File: src/rtl/reg_bank_pkg.sv
// Shared constants and state type for the register bank and its init sequencer.
package reg_bank_pkg;

  typedef enum logic {
    INIT  = 1'b0,
    READY = 1'b1
  } state_e;

  localparam int REG_SP_IDX       = 29;
  localparam int SP_INIT_DEFAULT  = 227;
  localparam int NUM_REGS_DEFAULT = 32;

endpackage

File: src/rtl/reg_bank_if.sv
// Register-bank access bus: one write-back port and two read ports.
// The master drives indices and write data; the slave returns read data.
interface reg_bank_if #(
  parameter int DATA_W = 32
);
  logic              RegWrite;
  logic [4:0]        WriteReg;
  logic [DATA_W-1:0] WriteData;
  logic [4:0]        ReadReg1;
  logic [4:0]        ReadReg2;
  logic [DATA_W-1:0] ReadData1;
  logic [DATA_W-1:0] ReadData2;

  modport master (
    output RegWrite, WriteReg, WriteData, ReadReg1, ReadReg2,
    input  ReadData1, ReadData2
  );

  modport slave (
    input  RegWrite, WriteReg, WriteData, ReadReg1, ReadReg2,
    output ReadData1, ReadData2
  );
endinterface

File: src/rtl/reg_init_seq.sv
// Init sequencer: after reset, walks every register index once, emitting a
// clear value (or the stack-pointer seed for r29), then parks in READY.
module reg_init_seq
  import reg_bank_pkg::*;
#(
  parameter int DATA_W  = 32,
  parameter int SP_INIT = SP_INIT_DEFAULT
) (
  input  logic              clk,
  input  logic              reset,
  output logic              busy,
  output logic              init_we,
  output logic [4:0]        init_idx,
  output logic [DATA_W-1:0] init_data
);

  localparam logic [0:0] S_INIT  = INIT;
  localparam logic [0:0] S_READY = READY;

  logic [0:0] state_q, state_d;
  logic [4:0] cnt_q, cnt_d;

  // Next state: count through all 32 indices, leave INIT after index 31.
  always_comb begin
    state_d = state_q;
    cnt_d   = cnt_q;
    if (state_q == S_INIT) begin
      cnt_d = cnt_q + 5'd1;
      if (cnt_q == 5'd31) state_d = S_READY;
    end
  end

  // State registers; reset restarts the sequence from index 0 at any time.
  always_ff @(posedge clk) begin
    if (reset) begin
      state_q <= S_INIT;
      cnt_q   <= 5'd0;
    end else begin
      state_q <= state_d;
      cnt_q   <= cnt_d;
    end
  end

  assign busy      = (state_q == S_INIT);
  // No write on the reset edge itself; the walk restarts cleanly next cycle.
  assign init_we   = busy & ~reset;
  assign init_idx  = cnt_q;
  assign init_data = (cnt_q == 5'(REG_SP_IDX)) ? DATA_W'(SP_INIT) : '0;

endmodule

File: src/rtl/reg_bank.sv
// Register bank: NUM_REGS x DATA_W storage, one write port, two
// combinational read ports, r0 hardwired to zero, cleared by the init
// sequencer after reset. Define REG_BANK_BYPASS_EN to forward same-cycle
// write data to a read port that addresses the register being written.
module reg_bank
  import reg_bank_pkg::*;
#(
  parameter int NUM_REGS = NUM_REGS_DEFAULT,
  parameter int DATA_W   = 32,
  parameter int SP_INIT  = SP_INIT_DEFAULT
) (
  input  logic         clk,
  input  logic         reset,
  reg_bank_if.slave    bus,
  output logic         busy
);

  logic [NUM_REGS-1:0][DATA_W-1:0] regs_q;

  logic              init_we;
  logic [4:0]        init_idx;
  logic [DATA_W-1:0] init_data;

  logic              we_d;
  logic [4:0]        widx_d;
  logic [DATA_W-1:0] wdata_d;
  logic              user_we;

  reg_init_seq #(
    .DATA_W  (DATA_W),
    .SP_INIT (SP_INIT)
  ) u_init (
    .clk       (clk),
    .reset     (reset),
    .busy      (busy),
    .init_we   (init_we),
    .init_idx  (init_idx),
    .init_data (init_data)
  );

  // User writes only count once init is done; index 0 is never stored.
  assign user_we = ~busy & bus.RegWrite & (bus.WriteReg != 5'd0);

  // Single write port: the sequencer owns it while busy, the bus afterwards.
  always_comb begin
    we_d    = user_we;
    widx_d  = bus.WriteReg;
    wdata_d = bus.WriteData;
    if (busy) begin
      we_d    = init_we;
      widx_d  = init_idx;
      wdata_d = init_data;
    end
  end

  // Storage; deliberately not reset, the init walk does the clearing.
  always_ff @(posedge clk) begin
    if (we_d && (32'(widx_d) < NUM_REGS)) regs_q[widx_d] <= wdata_d;
  end

  // Read port 1: zero for r0, out-of-range indices and while busy.
  always_comb begin
    bus.ReadData1 = '0;
    if (bus.ReadReg1 != 5'd0 && 32'(bus.ReadReg1) < NUM_REGS)
      bus.ReadData1 = regs_q[bus.ReadReg1];
`ifdef REG_BANK_BYPASS_EN
    if (user_we && bus.WriteReg == bus.ReadReg1) bus.ReadData1 = bus.WriteData;
`endif
    if (busy) bus.ReadData1 = '0;
  end

  // Read port 2: identical rules, fully independent of port 1.
  always_comb begin
    bus.ReadData2 = '0;
    if (bus.ReadReg2 != 5'd0 && 32'(bus.ReadReg2) < NUM_REGS)
      bus.ReadData2 = regs_q[bus.ReadReg2];
`ifdef REG_BANK_BYPASS_EN
    if (user_we && bus.WriteReg == bus.ReadReg2) bus.ReadData2 = bus.WriteData;
`endif
    if (busy) bus.ReadData2 = '0;
  end

endmodule

File: src/flat_wrapper.sv
// flat-port wrapper written by rule: the top's interface ports become plain ports
module reg_bank_flat import reg_bank_pkg::*;
#(
  parameter int NUM_REGS = NUM_REGS_DEFAULT,
  parameter int DATA_W   = 32,
  parameter int SP_INIT  = SP_INIT_DEFAULT
)
  (clk, reset, busy, bus_RegWrite, bus_WriteReg, bus_WriteData, bus_ReadReg1, bus_ReadReg2, bus_ReadData1, bus_ReadData2);
  reg_bank_if #(.DATA_W(DATA_W)) bus_i ();
  input  logic clk;
  input  logic reset;
  output logic busy;
  input wire logic [$bits(bus_i.RegWrite)-1:0] bus_RegWrite;
  input wire logic [$bits(bus_i.WriteReg)-1:0] bus_WriteReg;
  input wire logic [$bits(bus_i.WriteData)-1:0] bus_WriteData;
  input wire logic [$bits(bus_i.ReadReg1)-1:0] bus_ReadReg1;
  input wire logic [$bits(bus_i.ReadReg2)-1:0] bus_ReadReg2;
  output wire logic [$bits(bus_i.ReadData1)-1:0] bus_ReadData1;
  output wire logic [$bits(bus_i.ReadData2)-1:0] bus_ReadData2;
  assign bus_i.RegWrite = bus_RegWrite;
  assign bus_i.WriteReg = bus_WriteReg;
  assign bus_i.WriteData = bus_WriteData;
  assign bus_i.ReadReg1 = bus_ReadReg1;
  assign bus_i.ReadReg2 = bus_ReadReg2;
  assign bus_ReadData1 = bus_i.ReadData1;
  assign bus_ReadData2 = bus_i.ReadData2;
  reg_bank #(.NUM_REGS(NUM_REGS), .DATA_W(DATA_W), .SP_INIT(SP_INIT)) u_core (.clk(clk), .reset(reset), .bus(bus_i), .busy(busy));
endmodule
File: config.mk
export PLATFORM = ihp-sg13g2
export DESIGN_NAME = reg_bank_flat
export DESIGN_NICKNAME = d
export VERILOG_FILES = /design/src/rtl/reg_bank_pkg.sv /design/src/rtl/reg_bank_if.sv /design/src/rtl/reg_init_seq.sv /design/src/rtl/reg_bank.sv /design/src/flat_wrapper.sv
export SDC_FILE = /design/constraint.sdc
export NUM_CORES = 1
export LEC_CHECK = 0
export BUFFER_PORTS_ARGS = -buffer_cell sg13g2_buf_4
export CORE_ASPECT_RATIO = 0.7
export CORE_UTILIZATION = 49
export DETAILED_ROUTE_END_ITERATION = 6
export MAX_ROUTING_LAYER = Metal4
export PLACE_DENSITY = 0.79
export SETUP_SLACK_MARGIN = 0.3
export SYNTH_ARGS = -nofsm -noshare
export SYNTH_HDL_FRONTEND = slang
export SYNTH_SLANG_ARGS = --single-unit
File: constraint.sdc
create_clock -name clk -period 4.1 [get_ports clk]
set_clock_uncertainty 0.05 [all_clocks]
set_input_delay 0.205 -clock clk [delete_from_list [all_inputs] [get_ports clk]]
set_output_delay 0.205 -clock clk [all_outputs]
set_load 0.02 [all_outputs]
Yosys cells after proc, flatten, opt, wreduce, memory -nomap -nowiden
Index checks and enable logic that the tools add are counted.
Widths: inputs -> output; s select.
{ "op_classes": {"addsub": 1, "n_mul": 0, "div_mod_pow": 0, "order_cmp": 4, "n_eq_ne": 2, "n_shift": 0, "mux": 17, "bitwise_logic": 5, "reduce_logical": 4} }
{ "ops": {"columns": ["operator", "n"], "rows": [
  ["$bwmux 1024", 1],
  ["$bmux 32 s5", 2],
  ["$mux 32", 8],
  ["$demux 32 s5", 1],
  ["$lt 5x6->1 const B", 3],
  ["$reduce_bool 5->1", 3],
  ["$eq 5x5->1 const B", 2],
  ["$mux 8", 1],
  ["$add 5x1->5 const B", 1],
  ["$ge 5x1->1 const B", 1],
  ["$mux 5", 1],
  ["$and 1x1->1", 3],
  ["$mux 1", 3],
  ["$not 1->1", 2],
  ["$logic_and 1x1->1", 1]
]} }
{ "word_totals": {"regBits": 1030, "latchBits": 0, "ramBits": 0, "mem_bits_ro": 0, "input_bits": 50, "out_inout_bits": 65, "elab_cells": 67, "memories": 0} }

Logic depth before layout (Yosys ltp)
Gate-level depths: netlist of run 1.
{ "logic_depth": {"depth_word": 6, "depth_mapped": 10, "mapped_depth_nobuf": 4} }

Cells and area by module
From an unflattened synthesis of run 1, not the netlist that was laid out.
{ "hier_totals": {"hier_cells": 5084, "area_unflattened_um2": 108220.3} }
{ "modules_own_cells": {"columns": ["module", "instances", "cells_each", "area_per_inst_um2", "seq_area_each_um2"], "rows": [
  ["reg_bank", 1, 5021, 107460.0, 50164.5],
  ["reg_init_seq", 1, 63, 760.2, 293.9]
]} }

Worst setup path after synthesis of run 1
No wires, ideal clock.
{ "synth_timing": {"path_kind": "input to output", "from": "input port bus_ReadReg1[0]", "to": "output port bus_ReadData1[6]", "arrival_ns": 1.178, "required_ns": 3.845, "setup_slack_ns": 2.667, "stages": 6, "n_path_buf": 3, "path_cell_list": "buf_8 -> buf_4 -> buf_2 -> mux4_1 -> a221oi_1 -> a221oi_1"} }
{ "synth_via": {"elab_chain_cells": 4, "elab_cells_between_ends": 5, "cone_classes": "mux: 4; reduce/logical: 1"} }
{ "synth_lines": {"columns": ["item", "line", "source"], "rows": [
  ["from (decl)", "flat_wrapper.sv:16", "input wire logic [$bits(bus_i.ReadReg1)-1:0] bus_ReadReg1;"],
  ["$bmux 32 s5", "reg_bank.sv:65", "bus.ReadData1 = regs_q[bus.ReadReg1];"],
  ["$mux 32 (implied by the code)", "reg_bank.sv:65", null],
  ["$mux 32 *", "reg_bank.sv:64", "if (bus.ReadReg1 != 5'd0 && 32'(bus.ReadReg1) < NUM_REGS)"],
  ["$mux 32 *", "reg_bank.sv:69", "if (busy) bus.ReadData1 = '0;"],
  ["to (decl)", "flat_wrapper.sv:18", "output wire logic [$bits(bus_i.ReadData1)-1:0] bus_ReadData1;"]
]} }
Mark *: on every way between the ends. The rest lies on a longest branch, timed or not. The select of a mux whose other input is x is not followed.

Final worst setup path of run 1
{ "layout_timing": {"from": "input port bus_ReadReg1[1]", "to": "output port bus_ReadData1[0]"} }
Same word-level chain as after synthesis.

==> metrics.yaml, run 1 <==
synthFlopType: "dfrbpq_1"
layout_common_cells: "1251 x mux2_1, 1030 x dfrbpq_1, 1030 x tiehi"
boundaryPins: 115
peakVddDrop_v: 0.0102
core_area_um2: 211000
cts_setup_buffers: 0
wl_metal3_mm: 132
n_antenna_cell: 0
path_cells: "buf_4 > buf_1 > buf_1 > buf_1 > buf_1 > buf_1 > buf_1 > mux4_1 > nand2_1 > and4_1 > a221oi_1 > buf_4"
tightest_slew_ns: 1.14
postCtsHoldBufs: 3
slowest_stage: "buf_1"
crit_type: "in2out"
die_area_um2: 248000
powerDensity_nw_per_um2: 206
ys_warn_count: 1
drt-initial-drc-count: 2958
slew_headroom_pct: 54.6
min_path_type: "in2reg"
drv_slew: 0
r2r-end: "u_core.regs_q[888]$_DFFE_PP_"
critPathRequiredTime_ns: 3.85
num_tap_cells: 0
min_period_over_period_pct: 74.6
ys_ff_latch: 1030
grt_pass1_vias: 40800
rsz0062_at_grt: "false"
outcome: "finished with violations"
fin_tns_setup_ns: 0
avgSynthCellArea_um2: 26.0
firstDrtPassIters: 6
grtUsageTotal_pct: 18.4
wl_per_cell_um: 48.2
setup_violations: 0
die_h_um: 422
grt_max_degree: 17
ant_nets: 0
grt_first_pass_wirelength_mm: 369
slowest_delay_ns: 0.34
period_minus_slack_ns: 3.06
rows: 101
drive_above_1_share_pct: 7.04
p_clk_share_pct: 39.4
vias: 39000
start_kind: "primary input"
netlist_area_um2: 105000
wl_metal4_mm: 12.2
cp_data_arrival_time_ns: 2.80
critPathMaxFanout: 8
cts_buffers: 178
wl_mm: 262
p_int_uw: 20600
synth_cells: 4019
power_uw: 24400
viasPerCell: 7.17
clk_path_buf_depth: 4
cpMostUsedCell: "buf_1"
violations: "fanout limit"
start_util_pct: 49.7
antenna_found_initial: 0
globalplace.congestion: 0.635
drv_fanout: 1
clock_sinks: 1030
route.detailed.drc: 0
rrSetupSlack_ns: 1.25
yosysUniqueCellTypes: 37
drv_cap: 0
path_clk_slew_ns: 0.02
htreeDepth: 5
switching_share_pct: 15.7
post_cts_resized: 0
final_nets: 5493
ys_seq_area_share_pct: 48.2
overflow: 0
syn_to_final_growth_pct: 13.4
p_comb_share_pct: 4.7
final-hold-violation-count: 0
wl_metal2_mm: 118
critPathLaunch: "bus_ReadReg1[1]"
cp-end-kind: "primary output"
port_buffers: 114
clock_latency_ns: 0.41
cts_root_buffer: "buf_16"
final_common_cell: "mux2_1"
die_w_um: 587
cp-endpoint: "bus_ReadData1[0]"
cts_tree: "built"
hpwl_mm: 199
power.switching_uw: 3840
fmax_ghz: 0.327
power.leakage_uw: 6.57
reg2reg_depth: 7
seqPwrFrac_pct: 55.9
r2r-start: "u_core.u_init.state_q$_SDFF_PP0_"
flip-flops by register name (all words and copies together) (netlist names):
register / flops
u_core.u_init.init_idx: 5
u_core.regs_q: 1024
u_core.u_init.state_q: 1
area by class of cell:
cell class | count | area (µm²)
repair buffers | 736 | 6360
fillers | 10200 | 92000
multi-input cells | 2455 | 46200
clock buffers | 179 | 8120
clock inverters | 1 | 7.26
tie cells | 1030 | 7480
inverters | 12 | 67.1
flip-flops and latches | 1030 | 50500
per-stage QoR:
step | std cells | area, µm² | hold WS, ns | setup WS, ns | util, %
floorplan | 5048 | 112000 | 0.214 | 2.67 | -
global placement | 5256 | 110000 | 0.226 | 1.03 | 52.4
detailed placement | 5256 | 110000 | 0.228 | 1.05 | 52.4
CTS | 5439 | 119000 | 0.000291 | 1.05 | 56.3
global route | 5443 | 119000 | 0.00177 | 0.923 | 56.3
finish | 5443 | 119000 | 0.0660 | 1.04 | 56.3
routing by layer:
| layer | global-route usage (%) | share of wire, % | up-vias |
|---|---|---|---|
| Metal5 | - | 0 | - |
| Metal4 | 0.614 | 4.6 | 0 |
| Metal3 | 24.3 | 50 | 1515 |
| Metal2 | 28.7 | 45 | 19300 |
| Metal1 | - | - | 18300 |
cell usage after synthesis, types with 22 or more instances:
cell         n  area share [%]
mux2_1    1251              22
dfrbpq_1  1030              48
mux4_1     385              14
nand2_1    161             1.1
buf_8      146             3.3
buf_2      143             1.2
buf_1      128            0.89
a22oi_1    115             1.2
a221oi_1   112             1.6
and2_1      93            0.81
buf_4       80             1.1
and4_1      57            0.79
nand3_1     57            0.49
a21o_1      55            0.67
nand2b_1    25            0.22
a21oi_1     24            0.21
buf_16      24             1.0
nor3_2      24            0.37
nor4_1      23            0.24
and3_1      22            0.27
critical path, delay by kind of cell:
kind	cells	cell delay [ns]
AOI/OAI and AO/OA	1	0.21
and+or+nand+nor	2	0.16
buffers and inverters	8	2.03
muxes	1	0.17
worst min path at each step:
stage | startpoint | endpoint | cells past startpoint
2_1_floorplan | u_core.regs_q[0]$_DFFE_PP_ | u_core.regs_q[0]$_DFFE_PP_ | 1
3_3_place_gp | u_core.regs_q[6]$_DFFE_PP_ | u_core.regs_q[6]$_DFFE_PP_ | 1
3_5_place_dp | u_core.regs_q[17]$_DFFE_PP_ | u_core.regs_q[17]$_DFFE_PP_ | 1
4_1_cts | bus_WriteData[26] | u_core.regs_q[474]$_DFFE_PP_ | 3
5_1_grt | bus_WriteData[9] | u_core.regs_q[297]$_DFFE_PP_ | 3
6_report | bus_WriteData[9] | u_core.regs_q[297]$_DFFE_PP_ | 3
power groups by stage:
stage | combinational, µW | sequential [µW] | clock (µW)
global placement | 1100 | 13700 | 0
global route | 1200 | 13600 | 9910
CTS | 1110 | 13600 | 9540
floorplan | 914 | 13700 | 0
finish | 1160 | 13600 | 9610
detailed placement | 1110 | 13700 | 0
cell families after synthesis:
group | share of synthesized area, %
muxes | 35.7
other | 0.00693
and+or+nand+nor | 4.75
AOI/OAI and AO/OA | 3.66
buffers and inverters | 7.63
xor gates and xnor gates | 0.0416
DFF | 48.2
(Power assumes the default switching activity.)
==> run 2, diff against run 1 <==
- PLACE_DENSITY: 0.79 -> 0.81
- clock period: 4.1 -> 2.7 ns (I/O delays scaled with it)
==> metrics.yaml, run 2 (same netlist as run 1, synthesis figures left out) <==
postLayoutCellArea_um2: 120000  # was 119000 µm²
die_h_um: 422  # unchanged
path_clk_slew_ns: 0.03  # was 0.02 ns
powerDensity_nw_per_um2: 309  # was 206 nW/µm²
layout_common_cells: "1251 x mux2_1, 1030 x dfrbpq_1, 1030 x tiehi"  # unchanged
drt-initial-drc-count: 2924  # was 2958
crit_type: "in2out"  # unchanged
peakVddDrop_v: 0.0141  # was 0.0102 V
power.leakage_uw: 6.54  # was 6.57 µW
dpl_cell_area_um2: 111000  # was 110000 µm²
fin_ws_ns: 0.315  # was 1.04 ns
cts_buffers: 178  # unchanged
boundaryPins: 115  # unchanged
n_antenna_cell: 0  # unchanged
power.switching_uw: 5820  # was 3840 µW
placed_cells: 5316  # was 5256
cp-end-kind: "primary output"  # unchanged
final_nets: 5569  # was 5493
violations: "fanout limit"  # unchanged
cts_root_buffer: "buf_16"  # unchanged
r2r-start: "u_core.u_init.state_q$_SDFF_PP0_"  # unchanged
ant_nets: 0  # unchanged
fin_tns_setup_ns: 0  # unchanged
syn_to_final_growth_pct: 14.6  # was 13.4%
regMostFlops: "u_core.regs_q"  # unchanged
port_buffers: 114  # unchanged
globalplace.congestion: 0.648  # was 0.635
die_area_um2: 248000  # unchanged
outcome: "finished with violations"  # unchanged
seqPwrFrac_pct: 55.8  # was 55.9%
grt_pass1_vias: 41200  # was 40800
wl_per_cell_um: 47.9  # was 48.2 µm
reg2reg_depth: 7  # unchanged
min_period_over_period_pct: 88.3
drive_above_1_share_pct: 9.13  # was 7.04%
rrSetupSlack_ns: 0.37  # was 1.25 ns
whs_endpoint: "u_core.regs_q[579]$_DFFE_PP_"  # was u_core.regs_q[297]$_DFFE_PP_
firstDrtPassIters: 5  # was 6
p_comb_share_pct: 4.8  # was 4.7%
dp_slack_ns: 0.167  # was 1.05 ns
slew_headroom_pct: 70.7  # was 54.6%
overflow: 0  # unchanged
clk_path_buf_depth: 4  # unchanged
fin_util_pct: 56.9  # was 56.3%
rows: 101  # unchanged
r2r-end: "u_core.regs_q[944]$_DFFE_PP_"  # was u_core.regs_q[888]$_DFFE_PP_
grtUsageTotal_pct: 18.5  # was 18.4%
critPathMaxFanout: 8  # unchanged
drv_fanout: 1  # unchanged
drv_slew: 0  # unchanged
htreeDepth: 5  # unchanged
clock_sinks: 1030  # unchanged
clock_latency_ns: 0.41  # about the same
grt_first_pass_wirelength_mm: 372  # was 369 mm
grt_max_degree: 17  # unchanged
setup_violations: 0  # unchanged
critPathRequiredTime_ns: 2.52  # was 3.85 ns
route.detailed.drc: 0  # unchanged
holdPathStages: 3  # unchanged
wl_mm: 264  # was 262 mm
rsz0062_at_grt: "true"  # was false
register_area_um2: 50500  # unchanged
hp-start: "bus_WriteData[3]"  # was bus_WriteData[9]
final_common_cell: "mux2_1"  # unchanged
cts_tree: "built"  # unchanged
viasPerCell: 7.15  # was 7.17
start_kind: "primary input"  # unchanged
antenna_found_initial: 1  # was 0
final-hold-violation-count: 0  # unchanged
nFillCells: 10000  # was 10200
switching_share_pct: 15.7  # about the same
p_int_uw: 31200  # was 20600 µW
fmax_ghz: 0.419
period_minus_slack_ns: 2.39
min_path_type: "in2reg"  # unchanged
largest_register_ffs: 1024  # unchanged
start_util_pct: 49.7  # unchanged
die_w_um: 587  # unchanged
drv_cap: 0  # unchanged
multiInputGateArea_um2: 46300  # was 46200 µm²
num_tap_cells: 0  # unchanged
tightest_slew_ns: 0.734  # was 1.14 ns
vias: 39500  # was 39000
hpwl_mm: 199  # about the same
core_area_um2: 211000  # unchanged
final_cell_count_no_fill: 5519  # was 5443
cp_data_arrival_time_ns: 2.20  # was 2.80 ns
p_clk_share_pct: 39.3  # was 39.4%
run 2: per-layer routing:
layer | wire length [µm] | vias to the layer above | track usage (%) | share of wire, %
Metal1 | - | 18400 | - | -
Metal3 | 132000 | 1459 | 24.4 | 50
Metal4 | 10900 | 0 | 0.308 | 4.1
Metal2 | 121000 | 19600 | 29.2 | 46
Metal5 | 0 | - | - | 0
run 2: final cells by class:
| type | instances | area share (%) |
|---|---|---|
| Tie cell | 1030 | 6.23 |
| Multi-Input combinational cell | 2455 | 38.6 |
| Clock buffer | 179 | 6.77 |
| Inverter | 12 | 0.0605 |
| Clock inverter | 1 | 0.00605 |
| Timing Repair Buffer | 812 | 6.29 |
| Sequential cell | 1030 | 42.1 |
run 2: how the worst max path moves through the flow:
stage / startpoint / endpoint / depth (start not counted)
final: bus_ReadReg1[3] / bus_ReadData1[31] / 9
after floorplan: u_core.u_init.state_q$_SDFF_PP0_ / u_core.regs_q[723]$_DFFE_PP_ / 10
after global placement: bus_ReadReg1[3] / bus_ReadData1[17] / 9
after detailed placement: bus_ReadReg1[3] / bus_ReadData1[17] / 9
after CTS: u_core.u_init.state_q$_SDFF_PP0_ / bus_ReadData2[24] / 7
after global routing: u_core.u_init.state_q$_SDFF_PP0_ / bus_ReadData2[24] / 7
run 2: stage by stage:
step	hold WS, ns	power (µW)
final	0.0958	37100
after global routing	0.0126	37600
after CTS	0.000906	36900
after detailed placement	0.228	22600
after global placement	0.224	22500
after floorplan	0.214	22200
run 2: power groups by stage:
stage	registers, µW	clock network, µW	logic (µW)
2_1_floorplan	20900	0	1390
3_3_place_gp	20900	0	1690
3_5_place_dp	20900	0	1700
4_1_cts	20700	14500	1720
5_1_grt	20700	15000	1850
6_report	20700	14600	1790
run 2: timing repair:
item,4_1_cts,5_1_grt
endpoints found under the setup margin,47,56
resized for setup,7,17
hold buffers,17,0
setup buffers,1,5
hold endpoints to repair,54,0
pin swaps,0,6
run 2: critical path, cell delays in order:
cell and delay [ns]:
buf_4 0.08, buf_1 0.28, nor2b_2 0.23, buf_2 0.21, buf_4 0.19, buf_1 0.26
a22oi_1 0.25, a221oi_1 0.34, buf_4 0.20
